==> src/rtl/tmux_correlator_pkg.sv <==
// Shared definitions for the time-multiplexed 1-bit complex correlator.
//   sbits()      signed width needed for a sum of 'count' terms in {-2,0,+2}
//   T_*          term encoding (3-bit two's complement)
//   DEF_ATAPS    default antenna-A index per timeslice: slice s -> antenna s
//   DEF_BTAPS    default antenna-B index per timeslice: slice s -> antenna s+1
package tmux_correlator_pkg;

  localparam int unsigned DEF_WIDTH = 32;
  localparam int unsigned DEF_TRATE = 30;
  localparam int unsigned DEF_ABITS = $clog2(DEF_WIDTH);

  localparam logic signed [2:0] T_NEG2 = -3'sd2;
  localparam logic signed [2:0] T_ZERO = 3'sd0;
  localparam logic signed [2:0] T_POS2 = 3'sd2;

  function automatic int unsigned sbits(input int unsigned count);
    return $clog2(2 * count + 1) + 1;
  endfunction

  function automatic logic [DEF_TRATE*DEF_ABITS-1:0] make_taps(input int unsigned offset);
    logic [DEF_TRATE*DEF_ABITS-1:0] r;
    r = '0;
    for (int unsigned s = 0; s < DEF_TRATE; s++)
      r[s*DEF_ABITS +: DEF_ABITS] = DEF_ABITS'((s + offset) % DEF_WIDTH);
    return r;
  endfunction

  localparam logic [DEF_TRATE*DEF_ABITS-1:0] DEF_ATAPS = make_taps(0);
  localparam logic [DEF_TRATE*DEF_ABITS-1:0] DEF_BTAPS = make_taps(1);

endpackage

==> src/rtl/tmux_correlator_cmul1b.sv <==
// Combinational 1-bit complex multiply A * conj(B), sign bits 1 => +1, 0 => -1.
//   ai, aq   antenna A in-phase / quadrature sign bits
//   bi, bq   antenna B in-phase / quadrature sign bits
//   tre      ai*bi + aq*bq  in {-2,0,+2}
//   tim      aq*bi - ai*bq  in {-2,0,+2}
module cmul1b
  import tmux_correlator_pkg::*;
(
  input  logic              ai,
  input  logic              aq,
  input  logic              bi,
  input  logic              bq,
  output logic signed [2:0] tre,
  output logic signed [2:0] tim
);

  // A product of two signs is +1 exactly when the bits agree (XNOR).
  logic p_ii, p_qq, p_qi, p_iq;

  always_comb begin
    p_ii = ai ~^ bi;
    p_qq = aq ~^ bq;
    p_qi = aq ~^ bi;
    p_iq = ai ~^ bq;

    case ({p_ii, p_qq})
      2'b11:   tre = T_POS2;
      2'b00:   tre = T_NEG2;
      default: tre = T_ZERO;
    endcase

    // Difference: +2 when the minuend is +1 and the subtrahend -1.
    case ({p_qi, p_iq})
      2'b10:   tim = T_POS2;
      2'b01:   tim = T_NEG2;
      default: tim = T_ZERO;
    endcase
  end

endmodule

==> src/rtl/tmux_correlator.sv <==
// Time-multiplexed 1-bit complex correlator. Each timeslice selects an antenna
// pair through the ATAPS/BTAPS tables and accumulates A*conj(B) over
// COUNT = LOOP0*LOOP1 valid samples, emitting one signed (re,im) sum per slice.
// Pipeline: S1 tap capture, S2 term register, S3 accumulate/output.
//   vis_clk, vis_rst         clock, synchronous active-high reset
//   valid_i/first_i/last_i   sample strobe and bank framing
//   taddr_i                  timeslice index
//   idata_i/qdata_i          per-antenna I/Q sign bits
//   valid_o/last_o/taddr_o   completed-sum strobe, final-slice flag, slice
//   re_o/im_o                signed sums
//   sync_err_o               pulse when a slice is aborted by a framing violation
module tmux_correlator
  import tmux_correlator_pkg::*;
#(
  parameter int unsigned WIDTH = DEF_WIDTH,
  parameter int unsigned TRATE = DEF_TRATE,
  parameter int unsigned LOOP0 = 3,
  parameter int unsigned LOOP1 = 5,
  parameter logic [TRATE*$clog2(WIDTH)-1:0] ATAPS = DEF_ATAPS,
  parameter logic [TRATE*$clog2(WIDTH)-1:0] BTAPS = DEF_BTAPS,
  localparam int unsigned TBITS = $clog2(TRATE),
  localparam int unsigned SBITS = sbits(LOOP0 * LOOP1)
) (
  input  logic                    vis_clk,
  input  logic                    vis_rst,
  input  logic                    valid_i,
  input  logic                    first_i,
  input  logic                    last_i,
  input  logic [TBITS-1:0]        taddr_i,
  input  logic [WIDTH-1:0]        idata_i,
  input  logic [WIDTH-1:0]        qdata_i,
  output logic                    valid_o,
  output logic                    last_o,
  output logic [TBITS-1:0]        taddr_o,
  output logic signed [SBITS-1:0] re_o,
  output logic signed [SBITS-1:0] im_o,
  output logic                    sync_err_o
);

  localparam int unsigned COUNT = LOOP0 * LOOP1;
  localparam int unsigned ABITS = $clog2(WIDTH);
  localparam int unsigned CBITS = $clog2(COUNT + 1);
  localparam logic [CBITS-1:0] CNT_LAST = CBITS'(COUNT - 1);

  // ---------------- tap selection ----------------
  logic [ABITS-1:0] a_idx, b_idx;

  always_comb begin
    a_idx = '0;
    b_idx = '0;
    for (int unsigned s = 0; s < TRATE; s++) begin
      if (taddr_i == TBITS'(s)) begin
        a_idx = ATAPS[s*ABITS +: ABITS];
        b_idx = BTAPS[s*ABITS +: ABITS];
      end
    end
  end

  // ---------------- S1 ----------------
  logic             s1_valid, s1_first, s1_last;
  logic [TBITS-1:0] s1_taddr;
  logic             s1_ai, s1_aq, s1_bi, s1_bq;

  always_ff @(posedge vis_clk) begin
    if (vis_rst) begin
      s1_valid <= 1'b0;
      s1_first <= 1'b0;
      s1_last  <= 1'b0;
      s1_taddr <= '0;
      s1_ai    <= 1'b0;
      s1_aq    <= 1'b0;
      s1_bi    <= 1'b0;
      s1_bq    <= 1'b0;
    end else begin
      s1_valid <= valid_i;
      s1_first <= first_i;
      s1_last  <= last_i;
      s1_taddr <= taddr_i;
      s1_ai    <= idata_i[a_idx];
      s1_aq    <= qdata_i[a_idx];
      s1_bi    <= idata_i[b_idx];
      s1_bq    <= qdata_i[b_idx];
    end
  end

  logic signed [2:0] c_tre, c_tim;

  cmul1b u_cmul1b (
    .ai  (s1_ai),
    .aq  (s1_aq),
    .bi  (s1_bi),
    .bq  (s1_bq),
    .tre (c_tre),
    .tim (c_tim)
  );

  // ---------------- S2 ----------------
  logic              s2_valid, s2_first, s2_last;
  logic [TBITS-1:0]  s2_taddr;
  logic signed [2:0] s2_tre, s2_tim;

  always_ff @(posedge vis_clk) begin
    if (vis_rst) begin
      s2_valid <= 1'b0;
      s2_first <= 1'b0;
      s2_last  <= 1'b0;
      s2_taddr <= '0;
      s2_tre   <= T_ZERO;
      s2_tim   <= T_ZERO;
    end else begin
      s2_valid <= s1_valid;
      s2_first <= s1_first;
      s2_last  <= s1_last;
      s2_taddr <= s1_taddr;
      s2_tre   <= c_tre;
      s2_tim   <= c_tim;
    end
  end

  // ---------------- S3: accumulate and framing ----------------
  logic [CBITS-1:0]        cnt, eff_cnt;
  logic [TBITS-1:0]        slice_taddr;
  logic signed [SBITS-1:0] acc_re, acc_im, base_re, base_im, sum_re, sum_im;
  logic                    restart, last_bad, done;

  // A restart folds the abort into the same cycle: the aborting sample is
  // treated as sample 0 of a fresh slice, so one sync_err_o pulse covers
  // first_i and taddr changes together.
  always_comb begin
    restart  = (cnt != '0) && (s2_first || (s2_taddr != slice_taddr));
    eff_cnt  = restart ? '0 : cnt;
    base_re  = (eff_cnt == '0) ? '0 : acc_re;
    base_im  = (eff_cnt == '0) ? '0 : acc_im;
    sum_re   = base_re + SBITS'(s2_tre);
    sum_im   = base_im + SBITS'(s2_tim);
    last_bad = s2_last && (eff_cnt != CNT_LAST);
    done     = (eff_cnt == CNT_LAST);
  end

  always_ff @(posedge vis_clk) begin
    if (vis_rst) begin
      cnt         <= '0;
      slice_taddr <= '0;
      acc_re      <= '0;
      acc_im      <= '0;
      valid_o     <= 1'b0;
      last_o      <= 1'b0;
      taddr_o     <= '0;
      re_o        <= '0;
      im_o        <= '0;
      sync_err_o  <= 1'b0;
    end else begin
      valid_o    <= 1'b0;
      sync_err_o <= 1'b0;
      if (s2_valid) begin
        slice_taddr <= s2_taddr;
        sync_err_o  <= restart | last_bad;
        if (last_bad) begin
          cnt    <= '0;
          acc_re <= '0;
          acc_im <= '0;
        end else if (done) begin
          valid_o <= 1'b1;
          last_o  <= s2_last;
          taddr_o <= s2_taddr;
          re_o    <= sum_re;
          im_o    <= sum_im;
          cnt     <= '0;
          acc_re  <= '0;
          acc_im  <= '0;
        end else begin
          cnt    <= eff_cnt + CBITS'(1);
          acc_re <= sum_re;
          acc_im <= sum_im;
        end
      end
    end
  end

endmodule

==> config.mk <==
export PLATFORM = ihp-sg13g2
export DESIGN_NAME = tmux_correlator
export DESIGN_NICKNAME = d
export VERILOG_FILES = /design/src/rtl/tmux_correlator_pkg.sv /design/src/rtl/tmux_correlator_cmul1b.sv /design/src/rtl/tmux_correlator.sv
export SDC_FILE = /design/constraint.sdc
export NUM_CORES = 1
export LEC_CHECK = 0
export BUFFER_PORTS_ARGS = -buffer_cell sg13g2_buf_2
export CAP_MARGIN = 20
export CORE_MARGIN = 20
export CORE_UTILIZATION = 40
export CTS_CLUSTER_SIZE = 7
export DETAILED_ROUTE_END_ITERATION = 12
export PLACE_DENSITY = 0.56
export SLEW_MARGIN = 25
export SYNTH_ARGS = -nofsm -noshare
export SYNTH_HDL_FRONTEND = slang
export SYNTH_SLANG_ARGS = --single-unit
==> constraint.sdc <==
create_clock -name vis_clk -period 2.55 [get_ports vis_clk]
set_input_delay 0.1275 -clock vis_clk [delete_from_list [all_inputs] [get_ports vis_clk]]
set_output_delay 0.1275 -clock vis_clk [all_outputs]
set_load 0.005 [all_outputs]
==> summary.txt, run 1 <==
Floorplanning
  • Number of well taps: 0
  • Area of the core: 21300 µm²
  • FP Rows: 38
  • Ports placed on the boundary: 94
  • Die area: 35600 µm²
  • Overall die width: 189 µm
  • Die height: 189 µm
  • Starting density of the core: 41.5%

Run status
  • Failing checks: fanout limit
  • Outcome: complete, but fails checks

Clock tree
  • Root cell of the clock tree: sg13g2_buf_8
  • Post_cts resized: 0
  • Deepest clock path buffer count: 2
  • CTS H-tree lvls: 4
  • Number of buffers added by the clock tree synthesis step: 17
  • TritonCTS clock tree: done
  • Number of sinks on the clock net: 65
  • Clock latency reported for the late side of the worst-skew pair: 290 ps
  • Clock transition time at the flip-flop clock pins of the worst setup and hold paths: 30 ps

Global route
  • First-pass GRT wire length: 33.5 mm
  • Largest net degree at the start of global routing: 17
  • Tot GR Track Use: 8.02%
  • Remaining global-route overflow: 0
  • Initial antenna violation count: 0
  • Via count of the first global-routing pass: roughly 5100

Synthesis
  • Count of warnings emitted by yosys: 1
  • Cell area after technology mapping: 8850 µm²
  • Ys flop type: sg13g2_dfrbpq_1
  • Sequential cell area fraction in the yosys report: 36.0%
  • Cell count after synthesis: around 620
  • Flip-flop and latch count after synthesis: 65
  • Number of different library cells in the post-synthesis netlist: 37
  • Mean area per synthesized cell: 14.2 µm²

Timing
  • Max frequency: 577 MHz
  • Clock tree skew after final layout: 4.54 ps
  • Worst slew margin relative to its limit: around 78%
  • Unrepaired setup endpoints after global routing: false
  • Transition at the pin with the smallest max-transition slack: 558 ps
  • Setup TNS Final: 0 ps
  • Fin crit share: 68.0%
  • Max-fanout violation count: 1
  • Slack of the critical path: 816 ps
  • Minimum clock period: 1730 ps
  • Hold violation count in the final report: 0
  • Final setup violation count: 0
  • Max-slew violation count: 0

Setup path
  • Data required time of the worst path: between 2000 and 3000 ps
  • Critical path origin: slice_taddr[0]
  • R2R depth: 7
  • WS Path Type: reg -> reg
  • Total number of cells along the worst setup path: 7
  • Capturing instance or port of the critical path: re_o[4]
  • Arrival time worst endpoint: 1900 ps
  • Endpoint of the worst register-to-register path: re_o[4]
  • Buffers plus inverters on the worst setup path: 1
  • Critical Path Fanout Max: 8
  • Worst R2R Setup Slack: between 800 and 900 ps
  • Maximum single-stage delay on the critical path: 470 ps
  • Kind of cell with the highest combined delay on the critical path: simple AND/OR/NAND/NOR gates
  • Setup crit start kind: flip-flop
  • Reg-to-reg startpoint: slice_taddr[0]
  • Setup crit end kind: flip-flop
  • Critical-path cell with the highest stage delay: sg13g2_nand4_1
  • CP Cell Sequence: xor2_1 > nor4_2 > nand4_1 > buf_1 > nor2_1 > nand2_1 > o21ai_1

Layout
  • Most used cells in the layout excluding fill and tap cells: 93 x sg13g2_buf_2, 69 x sg13g2_o21ai_1, 65 x sg13g2_dfrbpq_1, 65 x sg13g2_tiehi, 54 x sg13g2_nand2_1
  • Most common cell after layout, fill and taps aside: sg13g2_buf_2
  • Layout Cells excl Fill: 806
  • Area growth syn-to-layout: 23.0%
  • Area of all placed cells without fillers: 10900 µm²
  • Finished Core Util: 51.1%
  • Nets: just under 900
  • Layout cell share with drive strength beyond 1: between 10% and 20%
  • Number of diodes: 0

Drt
  • Final wirelength: ~21 mm
  • Post-route Metal2 wirelength: 11.2 mm
  • Via count of the routed design: 4945
  • Metal3 Routed Length: between 9 and 10 mm
  • Initial drt markers: 229
  • Wire length per cell after detailed routing: 26.1 µm
  • Number of detailed-routing iterations run before antenna repair: 4
  • Top sig layer: Metal4
  • Average vias per placed instance: about 6
  • Total DRC errors in the routed layout: 0
  • Detail Route Antenna Nets: 0
  • Amount of wire on Metal4 after detailed routing: about 560 µm

Placed design
  • Placer's final routability congestion estimate: 0.584
  • Port Buf Inserts: 93
  • DP HPWL: 17.2 mm
  • Placed cell count: 771
  • Total placed instance area: between 10000 and 15000 µm²
  • DP Worst Slack: around 780 ps

Flow run
  • Max-cap violations: 0

Min path
  • Worst min-delay path category: in -> reg

Power and ir drop
  • IR drop worst, VDD: 4800 µV
  • Power density relative to cell area: between 200 and 300 nW/µm²
  • Static Leakage: roughly 700 nW
==> kinds of logic (layout without fill, tap and decap cells) <==
| family | Yosys count | after routing | synth area share [%] |
|---|---|---|---|
| simple gates | 277 | 277 | 28.2 |
| other cells | 1 | 65 | 0.0821 |
| xor+xnor | 19 | 19 | 3.12 |
| compound gates | 153 | 153 | 17.6 |
| flops | 65 | 65 | 36.0 |
| buf+inv | 77 | 198 | 7.02 |
| mux | 29 | 29 | 7.98 |
==> how the worst min path moves through the flow <==
| stage | start | to | slack, ps | depth (start not counted) |
|---|---|---|---|---|
| 2_1_floorplan | first_i | s1_first | 220 | 1 |
| 3_3_place_gp | s1_last | s2_last | 250 | 1 |
| 3_5_place_dp | s1_taddr[4] | s2_taddr[4] | 250 | 1 |
| 4_1_cts | vis_rst | re_o[3] | 20 | 2 |
| 5_1_grt | vis_rst | re_o[3] | 20 | 2 |
| 6_report | vis_rst | re_o[3] | 30 | 2 |
==> what timing repair did <==
item | CTS | global route
hold buffers | 3 | 0
hold endpoints to repair | 3 | 0
setup buffers | 0 | 0
endpoints found under the setup margin | 0 | 0
==> stage by stage <==
step | hold slack [ps] | power, mW
floorplan | 218 | 1.69
global placement | 249 | 1.80
detailed placement | 249 | 1.80
CTS | 15.3 | 3.16
global route | 25.0 | 3.25
finish | 30.8 | 3.14
==> cells in the mapped netlist, types with 15 or more instances <==
| library cell | n | area share (%) |
|---|---|---|
| sg13g2_a221oi_1 | 19 | 3.1 |
| sg13g2_nand3_1 | 38 | 3.9 |
| sg13g2_buf_1 | 40 | 3.3 |
| sg13g2_dfrbpq_1 | 65 | 36 |
| sg13g2_and2_1 | 15 | 1.5 |
| sg13g2_nand2_1 | 54 | 4.4 |
| sg13g2_inv_1 | 21 | 1.3 |
| sg13g2_nor2_1 | 51 | 4.2 |
| sg13g2_a22oi_1 | 15 | 1.8 |
| sg13g2_a21oi_1 | 41 | 4.2 |
| sg13g2_nor2b_1 | 24 | 2.5 |
| sg13g2_nand2b_1 | 31 | 3.2 |
| sg13g2_mux2_1 | 20 | 4.1 |
| sg13g2_o21ai_1 | 69 | 7.1 |
==> power by group <==
part           internal [mW]  total [mW]  switching [mW]
clock network          0.954        1.35           0.392
logic                  0.151       0.347           0.196
registers               1.42        1.45          0.0266
==> layout make-up <==
type,instances,area [µm²]
clock inverter,15,81.6
tie,65,472
timing repair buffer,145,1250
fill,1270,10400
sequential,65,3180
clock buffer,17,749
multi-input combinational,478,5030
inverter,21,114
==> routing by layer <==
| metal | global-route usage, % | vias up |
|---|---|---|
| Metal1 | - | 2558 |
| Metal2 | 20.1 | 2278 |
| Metal3 | 12.8 | 109 |
| Metal4 | 0.0125 | 0 |
| Metal5 | 0 | - |
==> registers in the layout, indices dropped and copies added, names as in the netlist, 2 cells and up <==
name	flops
taddr_o	5
s2_tre	2
s1_taddr	5
acc_re	6
acc_im	6
re_o	6
im_o	6
s2_taddr	5
cnt	4
slice_taddr	5
s2_tim	2
==> worst register-to-register path, stage by stage (launching register included) <==
cell             delay, ps
sg13g2_dfrbpq_1        180
sg13g2_xor2_1          130
sg13g2_nor4_2          340
sg13g2_nand4_1         470
sg13g2_buf_1           230
sg13g2_nor2_1          100
sg13g2_nand2_1          70
sg13g2_o21ai_1          80
(Power assumes the default switching activity.)
==> inputs of run 2 (changes only) <==
==> constraint.sdc (replaced) <==
create_clock -name vis_clk -period 1.7 [get_ports vis_clk]
set_input_delay 0.085 -clock vis_clk [delete_from_list [all_inputs] [get_ports vis_clk]]
set_output_delay 0.085 -clock vis_clk [all_outputs]
set_load 0.005 [all_outputs]
==> summary.txt, run 2 (synthesis results as in run 1) <==
Run status
  • Outcome: complete, but fails checks
  • Failing checks: fanout limit

Global route
  • Largest net degree at the start of global routing: 17 (unchanged)
  • Tot GR Track Use: 7.99% (-0.027 points)
  • Via count of the first global-routing pass: 5033 (-1.1%)
  • Initial antenna violation count: 0 (unchanged)
  • Remaining global-route overflow: 0 (unchanged)
  • First-pass GRT wire length: 33.1 mm (-1.4%)

Floorplanning
  • Die area: 35600 µm² (unchanged)
  • Ports placed on the boundary: 94 (unchanged)
  • Overall die width: 189 µm (unchanged)
  • Area of the core: 21300 µm² (unchanged)
  • Die height: 189 µm (unchanged)
  • FP Rows: 38 (unchanged)
  • Starting density of the core: 41.5% (unchanged)
  • Number of well taps: 0 (unchanged)

Drt
  • Metal3 Routed Length: 9.15 mm (-1.6%)
  • Final wirelength: 21.2 mm (+0.84%)
  • Average vias per placed instance: 6.07 (-1.0%)
  • Via count of the routed design: 4966 (+0.42%)
  • Amount of wire on Metal4 after detailed routing: 748 µm (+35%)
  • Number of detailed-routing iterations run before antenna repair: 5 (+1)
  • Wire length per cell after detailed routing: 26.0 µm (-0.64%)
  • Initial drt markers: 339 (+48%)
  • Detail Route Antenna Nets: 0 (unchanged)
  • Post-route Metal2 wirelength: 11.3 mm (+1.2%)
  • Total DRC errors in the routed layout: 0 (unchanged)
  • Top sig layer: Metal4

Setup path
  • Maximum single-stage delay on the critical path: 350 ps (-120 ps)
  • Critical-path cell with the highest stage delay: sg13g2_nor4_2
  • Buffers plus inverters on the worst setup path: 2 (+1)
  • Kind of cell with the highest combined delay on the critical path: simple AND/OR/NAND/NOR gates
  • Setup crit end kind: flip-flop
  • Arrival time worst endpoint: 1710 ps (-190 ps)
  • WS Path Type: reg -> reg
  • Critical Path Fanout Max: 8 (unchanged)
  • CP Cell Sequence: xor2_1 > nor4_2 > nand4_1 > buf_4 > buf_2 > nor2_1 > nand2_1 > o21ai_1
  • Setup crit start kind: flip-flop
  • Data required time of the worst path: 1860 ps (-850 ps)

Layout
  • Area growth syn-to-layout: 24.4%
  • Finished Core Util: 51.6% (+0.56 points)
  • Nets: 879 (+1.4%)
  • Most used cells in the layout excluding fill and tap cells: 98 x sg13g2_buf_2, 69 x sg13g2_o21ai_1, 65 x sg13g2_dfrbpq_1, 65 x sg13g2_tiehi, 54 x sg13g2_nand2_1
  • Area occupied by multi-input gates: 5030 µm² (unchanged)
  • Total area of sequential cells: 3180 µm² (unchanged)
  • Fillers: 1262 (-0.63%)
  • Most common cell after layout, fill and taps aside: sg13g2_buf_2
  • Layout Cells excl Fill: 818 (+1.5%)
  • Layout cell share with drive strength beyond 1: 15.6% (+0.64 points)
  • Area of all placed cells without fillers: 11000 µm² (+1.1%)
  • Number of diodes: 0 (unchanged)

Timing
  • Hold violation count in the final report: 0 (unchanged)
  • Fin crit share: 90.8% (+23 points)
  • Max frequency: 648 MHz (+12%)
  • Worst slew margin relative to its limit: 82.7% (+5.0 points)
  • Worst hold slack across all endpoints: 142 ps (+112 ps)
  • Max-slew violation count: 0 (unchanged)
  • Max-fanout violation count: 1 (unchanged)
  • Slack of the critical path: 156 ps (-660 ps)
  • Setup TNS Final: 0 ps (unchanged)
  • Transition at the pin with the smallest max-transition slack: 433 ps (-125 ps)
  • Minimum clock period: 1540 ps (-190 ps)
  • Clock tree skew after final layout: 8.87 ps (+4.33 ps)
  • Final setup violation count: 0 (unchanged)
  • Unrepaired setup endpoints after global routing: false

Placed design
  • Total placed instance area: 10100 µm² (+1.0%)
  • Placer's final routability congestion estimate: 0.569 (-2.5%)
  • DP HPWL: 17.1 mm (-0.17%)
  • DP Worst Slack: 172 ps (-603 ps)
  • Port Buf Inserts: 93 (unchanged)
  • Placed cell count: 782 (+1.4%)

Clock tree
  • CTS H-tree lvls: 4 (unchanged)
  • Number of sinks on the clock net: 65 (unchanged)
  • Deepest clock path buffer count: 2 (unchanged)
  • Number of buffers added by the clock tree synthesis step: 17 (unchanged)
  • Clock latency reported for the late side of the worst-skew pair: 290 ps (about the same)
  • Clock transition time at the flip-flop clock pins of the worst setup and hold paths: 30 ps (about the same)
  • TritonCTS clock tree: done
  • Root cell of the clock tree: sg13g2_buf_8
  • Post-CTS setup buffer count: 0 (unchanged)

Power and ir drop
  • Static Leakage: 695 nW (-1.1%)
  • Power density relative to cell area: 430 nW/µm² (+49%)
  • Total Power: 4.73 mW (+50%)
  • IR drop worst, VDD: 37900 µV (+690%)

Flow run
  • Max-cap violations: 0 (unchanged)

Min path
  • Worst min-delay path category: in -> reg
[run 2: cell count changes in the layout (fill, tap and decap cells not counted)]
cell and delta:
sg13g2_buf_1 +4, sg13g2_dlygate4sd3_1 +1, sg13g2_buf_2 +5, sg13g2_buf_4 +2
[run 2: area by class of cell]
class | instances | share of cell area (%)
tie | 65 | 4.29
inverter | 21 | 1.04
multi-input combinational | 478 | 45.7
timing repair buffer | 157 | 12.4
clock inverter | 15 | 0.742
sequential | 65 | 28.9
clock buffer | 17 | 6.81
[run 2: timing repair]
item                      in CTS  in global routing
hold buffers                   4                  0
gates resized for setup        0                  0
hold endpoints to repair       4                  0
[run 2: path summary, 6_finish.rpt]
| kind | startpoint | endpoint | slack [ps] | cells after the start |
|---|---|---|---|---|
| setup / recovery | s2_taddr[2] | re_o[4] | 160 | 8 |
| hold reg to reg | s1_taddr[4] | s2_taddr[4] | 260 | 1 |
| hold / removal | qdata_i[17] | s1_bq | 140 | 5 |
| setup reg to reg | s2_taddr[2] | re_o[4] | 160 | 8 |
[run 2: where the power goes]
group / internal [mW] / total (mW) / switching [mW]
Sequential: 2.13 / 2.17 / 0.0381
Combinational: 0.233 / 0.528 / 0.296
Clock: 1.43 / 2.03 / 0.596
[run 2: metal layers]
| metal | vias up | GRT usage, % |
|---|---|---|
| Metal3 | 145 | 12.2 |
| Metal2 | 2240 | 20.6 |
| Metal5 | - | 0 |
| Metal1 | 2581 | - |
| Metal4 | 0 | 0.150 |
[run 2: worst min-delay path: cells and delay by family]
family / cells / cell delay, ps
buf+inv: 1 / 60
simple gates: 2 / 110
compound gates: 2 / 140
==> inputs of run 3 (changes only) <==
--- a/config.mk
+++ b/config.mk
@@ -11,7 +11,6 @@
 export CORE_UTILIZATION = 40
 export CTS_CLUSTER_SIZE = 7
 export DETAILED_ROUTE_END_ITERATION = 12
-export PLACE_DENSITY = 0.56
 export SLEW_MARGIN = 25
 export SYNTH_ARGS = -nofsm -noshare
 export SYNTH_HDL_FRONTEND = slang
==> summary.txt, run 3 (synthesis results as in run 1) <==
Min path
  • Hold Crit Depth: 3 (-2)
  • Worst-case hold path end point: acc_re[0]
  • Worst min-delay path category: in -> reg
  • Hold Path Origin: vis_rst

Layout
  • Most common cell after layout, fill and taps aside: sg13g2_buf_2
  • Area growth syn-to-layout: 24.1%
  • Total area of sequential cells: 3180 µm² (unchanged)
  • Area occupied by multi-input gates: 5030 µm² (unchanged)
  • Most used cells in the layout excluding fill and tap cells: 98 x sg13g2_buf_2, 69 x sg13g2_o21ai_1, 65 x sg13g2_dfrbpq_1, 65 x sg13g2_tiehi, 56 x sg13g2_buf_1
  • Layout cell share with drive strength beyond 1: 15.4% (-0.24 points)
  • Finished Core Util: 51.5% (-0.11 points)
  • Fillers: 1265 (+0.24%)
  • Number of diodes: 0 (unchanged)
  • Nets: 879 (unchanged)
  • Area of all placed cells without fillers: 11000 µm² (-0.21%)

Setup path
  • Critical Path Fanout Max: 8 (unchanged)
  • WS Path Type: reg -> reg
  • Setup crit start kind: flip-flop
  • R2R depth: 7 (-1)
  • Cell repeated most along the worst path: sg13g2_a21oi_1
  • Critical path origin: s2_taddr[0]
  • Buffers plus inverters on the worst setup path: 1 (-1)
  • Reg-to-reg startpoint: s2_taddr[0]
  • Endpoint of the worst register-to-register path: im_o[4]
  • CP Cell Sequence: xor2_1 > nor4_2 > buf_1 > a21oi_1 > a221oi_1 > nand4_1 > a21oi_1
  • Arrival time worst endpoint: 1680 ps (-30 ps)
  • Worst R2R Setup Slack: 190 ps (+30 ps)
  • Data required time of the worst path: 1870 ps (about the same)
  • Critical-path cell with the highest stage delay: sg13g2_nor4_2
  • Maximum single-stage delay on the critical path: 360 ps (about the same)
  • Kind of cell with the highest combined delay on the critical path: simple AND/OR/NAND/NOR gates
  • Setup crit end kind: flip-flop

Clock tree
  • Clock latency reported for the late side of the worst-skew pair: 290 ps (about the same)
  • CTS H-tree lvls: 4 (unchanged)
  • Number of buffers added by the clock tree synthesis step: 17 (unchanged)
  • Clock transition time at the flip-flop clock pins of the worst setup and hold paths: 30 ps (about the same)
  • Post-CTS Hold Fix Bufs: 3 (-1)
  • TritonCTS clock tree: done
  • Post_cts resized: 0 (unchanged)
  • Number of sinks on the clock net: 65 (unchanged)
  • Deepest clock path buffer count: 2 (unchanged)
  • Root cell of the clock tree: sg13g2_buf_8
  • Post-CTS setup buffer count: 0 (unchanged)

Placed design
  • Placer's final routability congestion estimate: 0.592 (+4.1%)
  • Port Buf Inserts: 93 (unchanged)
  • Total placed instance area: 10100 µm² (about the same)
  • DP HPWL: 17.0 mm (-0.89%)

Timing
  • Max-fanout violation count: 1 (unchanged)
  • Setup TNS Final: 0 ps (unchanged)
  • Final setup violation count: 0 (unchanged)
  • Transition at the pin with the smallest max-transition slack: 373 ps (-60.2 ps)
  • Worst slew margin relative to its limit: 85.1% (+2.4 points)
  • Max-slew violation count: 0 (unchanged)
  • Hold violation count in the final report: 0 (unchanged)
  • Clock tree skew after final layout: 6.17 ps (-2.70 ps)
  • Max frequency: 661 MHz (+2.0%)
  • Unrepaired setup endpoints after global routing: false
  • Worst hold slack across all endpoints: 49.3 ps (-93.1 ps)
  • Fin crit share: 89.0% (-1.8 points)
  • Minimum clock period: 1510 ps (-30.0 ps)

Drt
  • Average vias per placed instance: 6.14 (+1.2%)
  • Total DRC errors in the routed layout: 0 (unchanged)
  • Number of detailed-routing iterations run before antenna repair: 4 (-1)
  • Detail Route Antenna Nets: 0 (unchanged)
  • Via count of the routed design: 5025 (+1.2%)
  • Final wirelength: 21.0 mm (-1.2%)
  • Initial drt markers: 268 (-21%)
  • Wire length per cell after detailed routing: 25.7 µm (-1.2%)

Power and ir drop
  • Power density relative to cell area: 429 nW/µm² (-0.14%)
  • Register share of total power: 46.2% (+0.3 points)
  • IR drop worst, VDD: 7110 µV (-81%)
  • Switching power summed over all nets: 915 µW (-1.5%)
  • Clock share of power: 42.7% (-0.2 points)
  • Static Leakage: 698 nW (+0.36%)
  • Combinational group share of total power: 11.1% (about the same)
  • Switching Share: 19.4% (-0.24 points)
  • Internal power component: 3.80 mW (about the same)

Run status
  • Failing checks: fanout limit
  • Outcome: complete, but fails checks

Floorplanning
  • Die height: 189 µm (unchanged)
  • FP Rows: 38 (unchanged)
  • Die area: 35600 µm² (unchanged)
  • Starting density of the core: 41.5% (unchanged)
  • Number of well taps: 0 (unchanged)
  • Ports placed on the boundary: 94 (unchanged)
  • Area of the core: 21300 µm² (unchanged)
  • Overall die width: 189 µm (unchanged)

Global route
  • Remaining global-route overflow: 0 (unchanged)
  • Largest net degree at the start of global routing: 17 (unchanged)
  • Via count of the first global-routing pass: 5050 (+0.34%)
  • First-pass GRT wire length: 33.1 mm (about the same)
  • Initial antenna violation count: 0 (unchanged)
  • Tot GR Track Use: 7.97% (-0.025 points)

Flow run
  • Max-cap violations: 0 (unchanged)
[run 3: cell types whose count changed in the layout (fill, tap and decap cells not counted), sizes merged]
cell,change
buf,+1
dlygate4sd3,-1
[run 3: power groups by stage]
stage	combinational, mW	clock, mW	sequential [mW]
after floorplan	0.372	0	2.16
after global placement	0.502	0	2.19
after detailed placement	0.509	0	2.19
after CTS	0.515	2.04	2.18
after global routing	0.576	2.12	2.18
final	0.525	2.01	2.18
[run 3: layout make-up]
type	instances	share of cell area [%]
clock buffers	17	6.83
clock inverters	15	0.744
inverters	21	1.04
multi-input cells	478	45.8
flip-flops and latches	65	29.0
tie cells	65	4.30
repair buffers	157	12.2
[run 3: routing by layer]
layer / routed length [µm] / global-route usage (%) / vias up / part of all wire, %
Metal1: - / - / 2573 / -
Metal2: 11300 / 20.7 / 2306 / 54
Metal3: 8840 / 12.1 / 146 / 42
Metal4: 836 / 0.0873 / 0 / 4.0
Metal5: 0 / 0 / - / 0
[run 3: how the worst max path moves through the flow]
stage,end,cells past startpoint
floorplan,re_o[3],8
global route,im_o[4],7
finish,im_o[4],7
detailed placement,im_o[4],7
CTS,im_o[4],7
global placement,im_o[4],7
[run 3: worst min-delay path, delay by kind of cell]
| family | cells | cell delay, ps |
|---|---|---|
| AO/OA/AOI/OAI | 1 | 50 |
| AND/OR/NAND/NOR | 1 | 80 |
| buffers and inverters | 1 | 90 |
[run 3: per-stage QoR]
stage               cells  total power [mW]  worst slack, ps
global route          818              4.87             59.1
finish                818              4.71              186
CTS                   818              4.74              209
floorplan             685              2.54              412
global placement      783              2.69              257
detailed placement    783              2.70              207
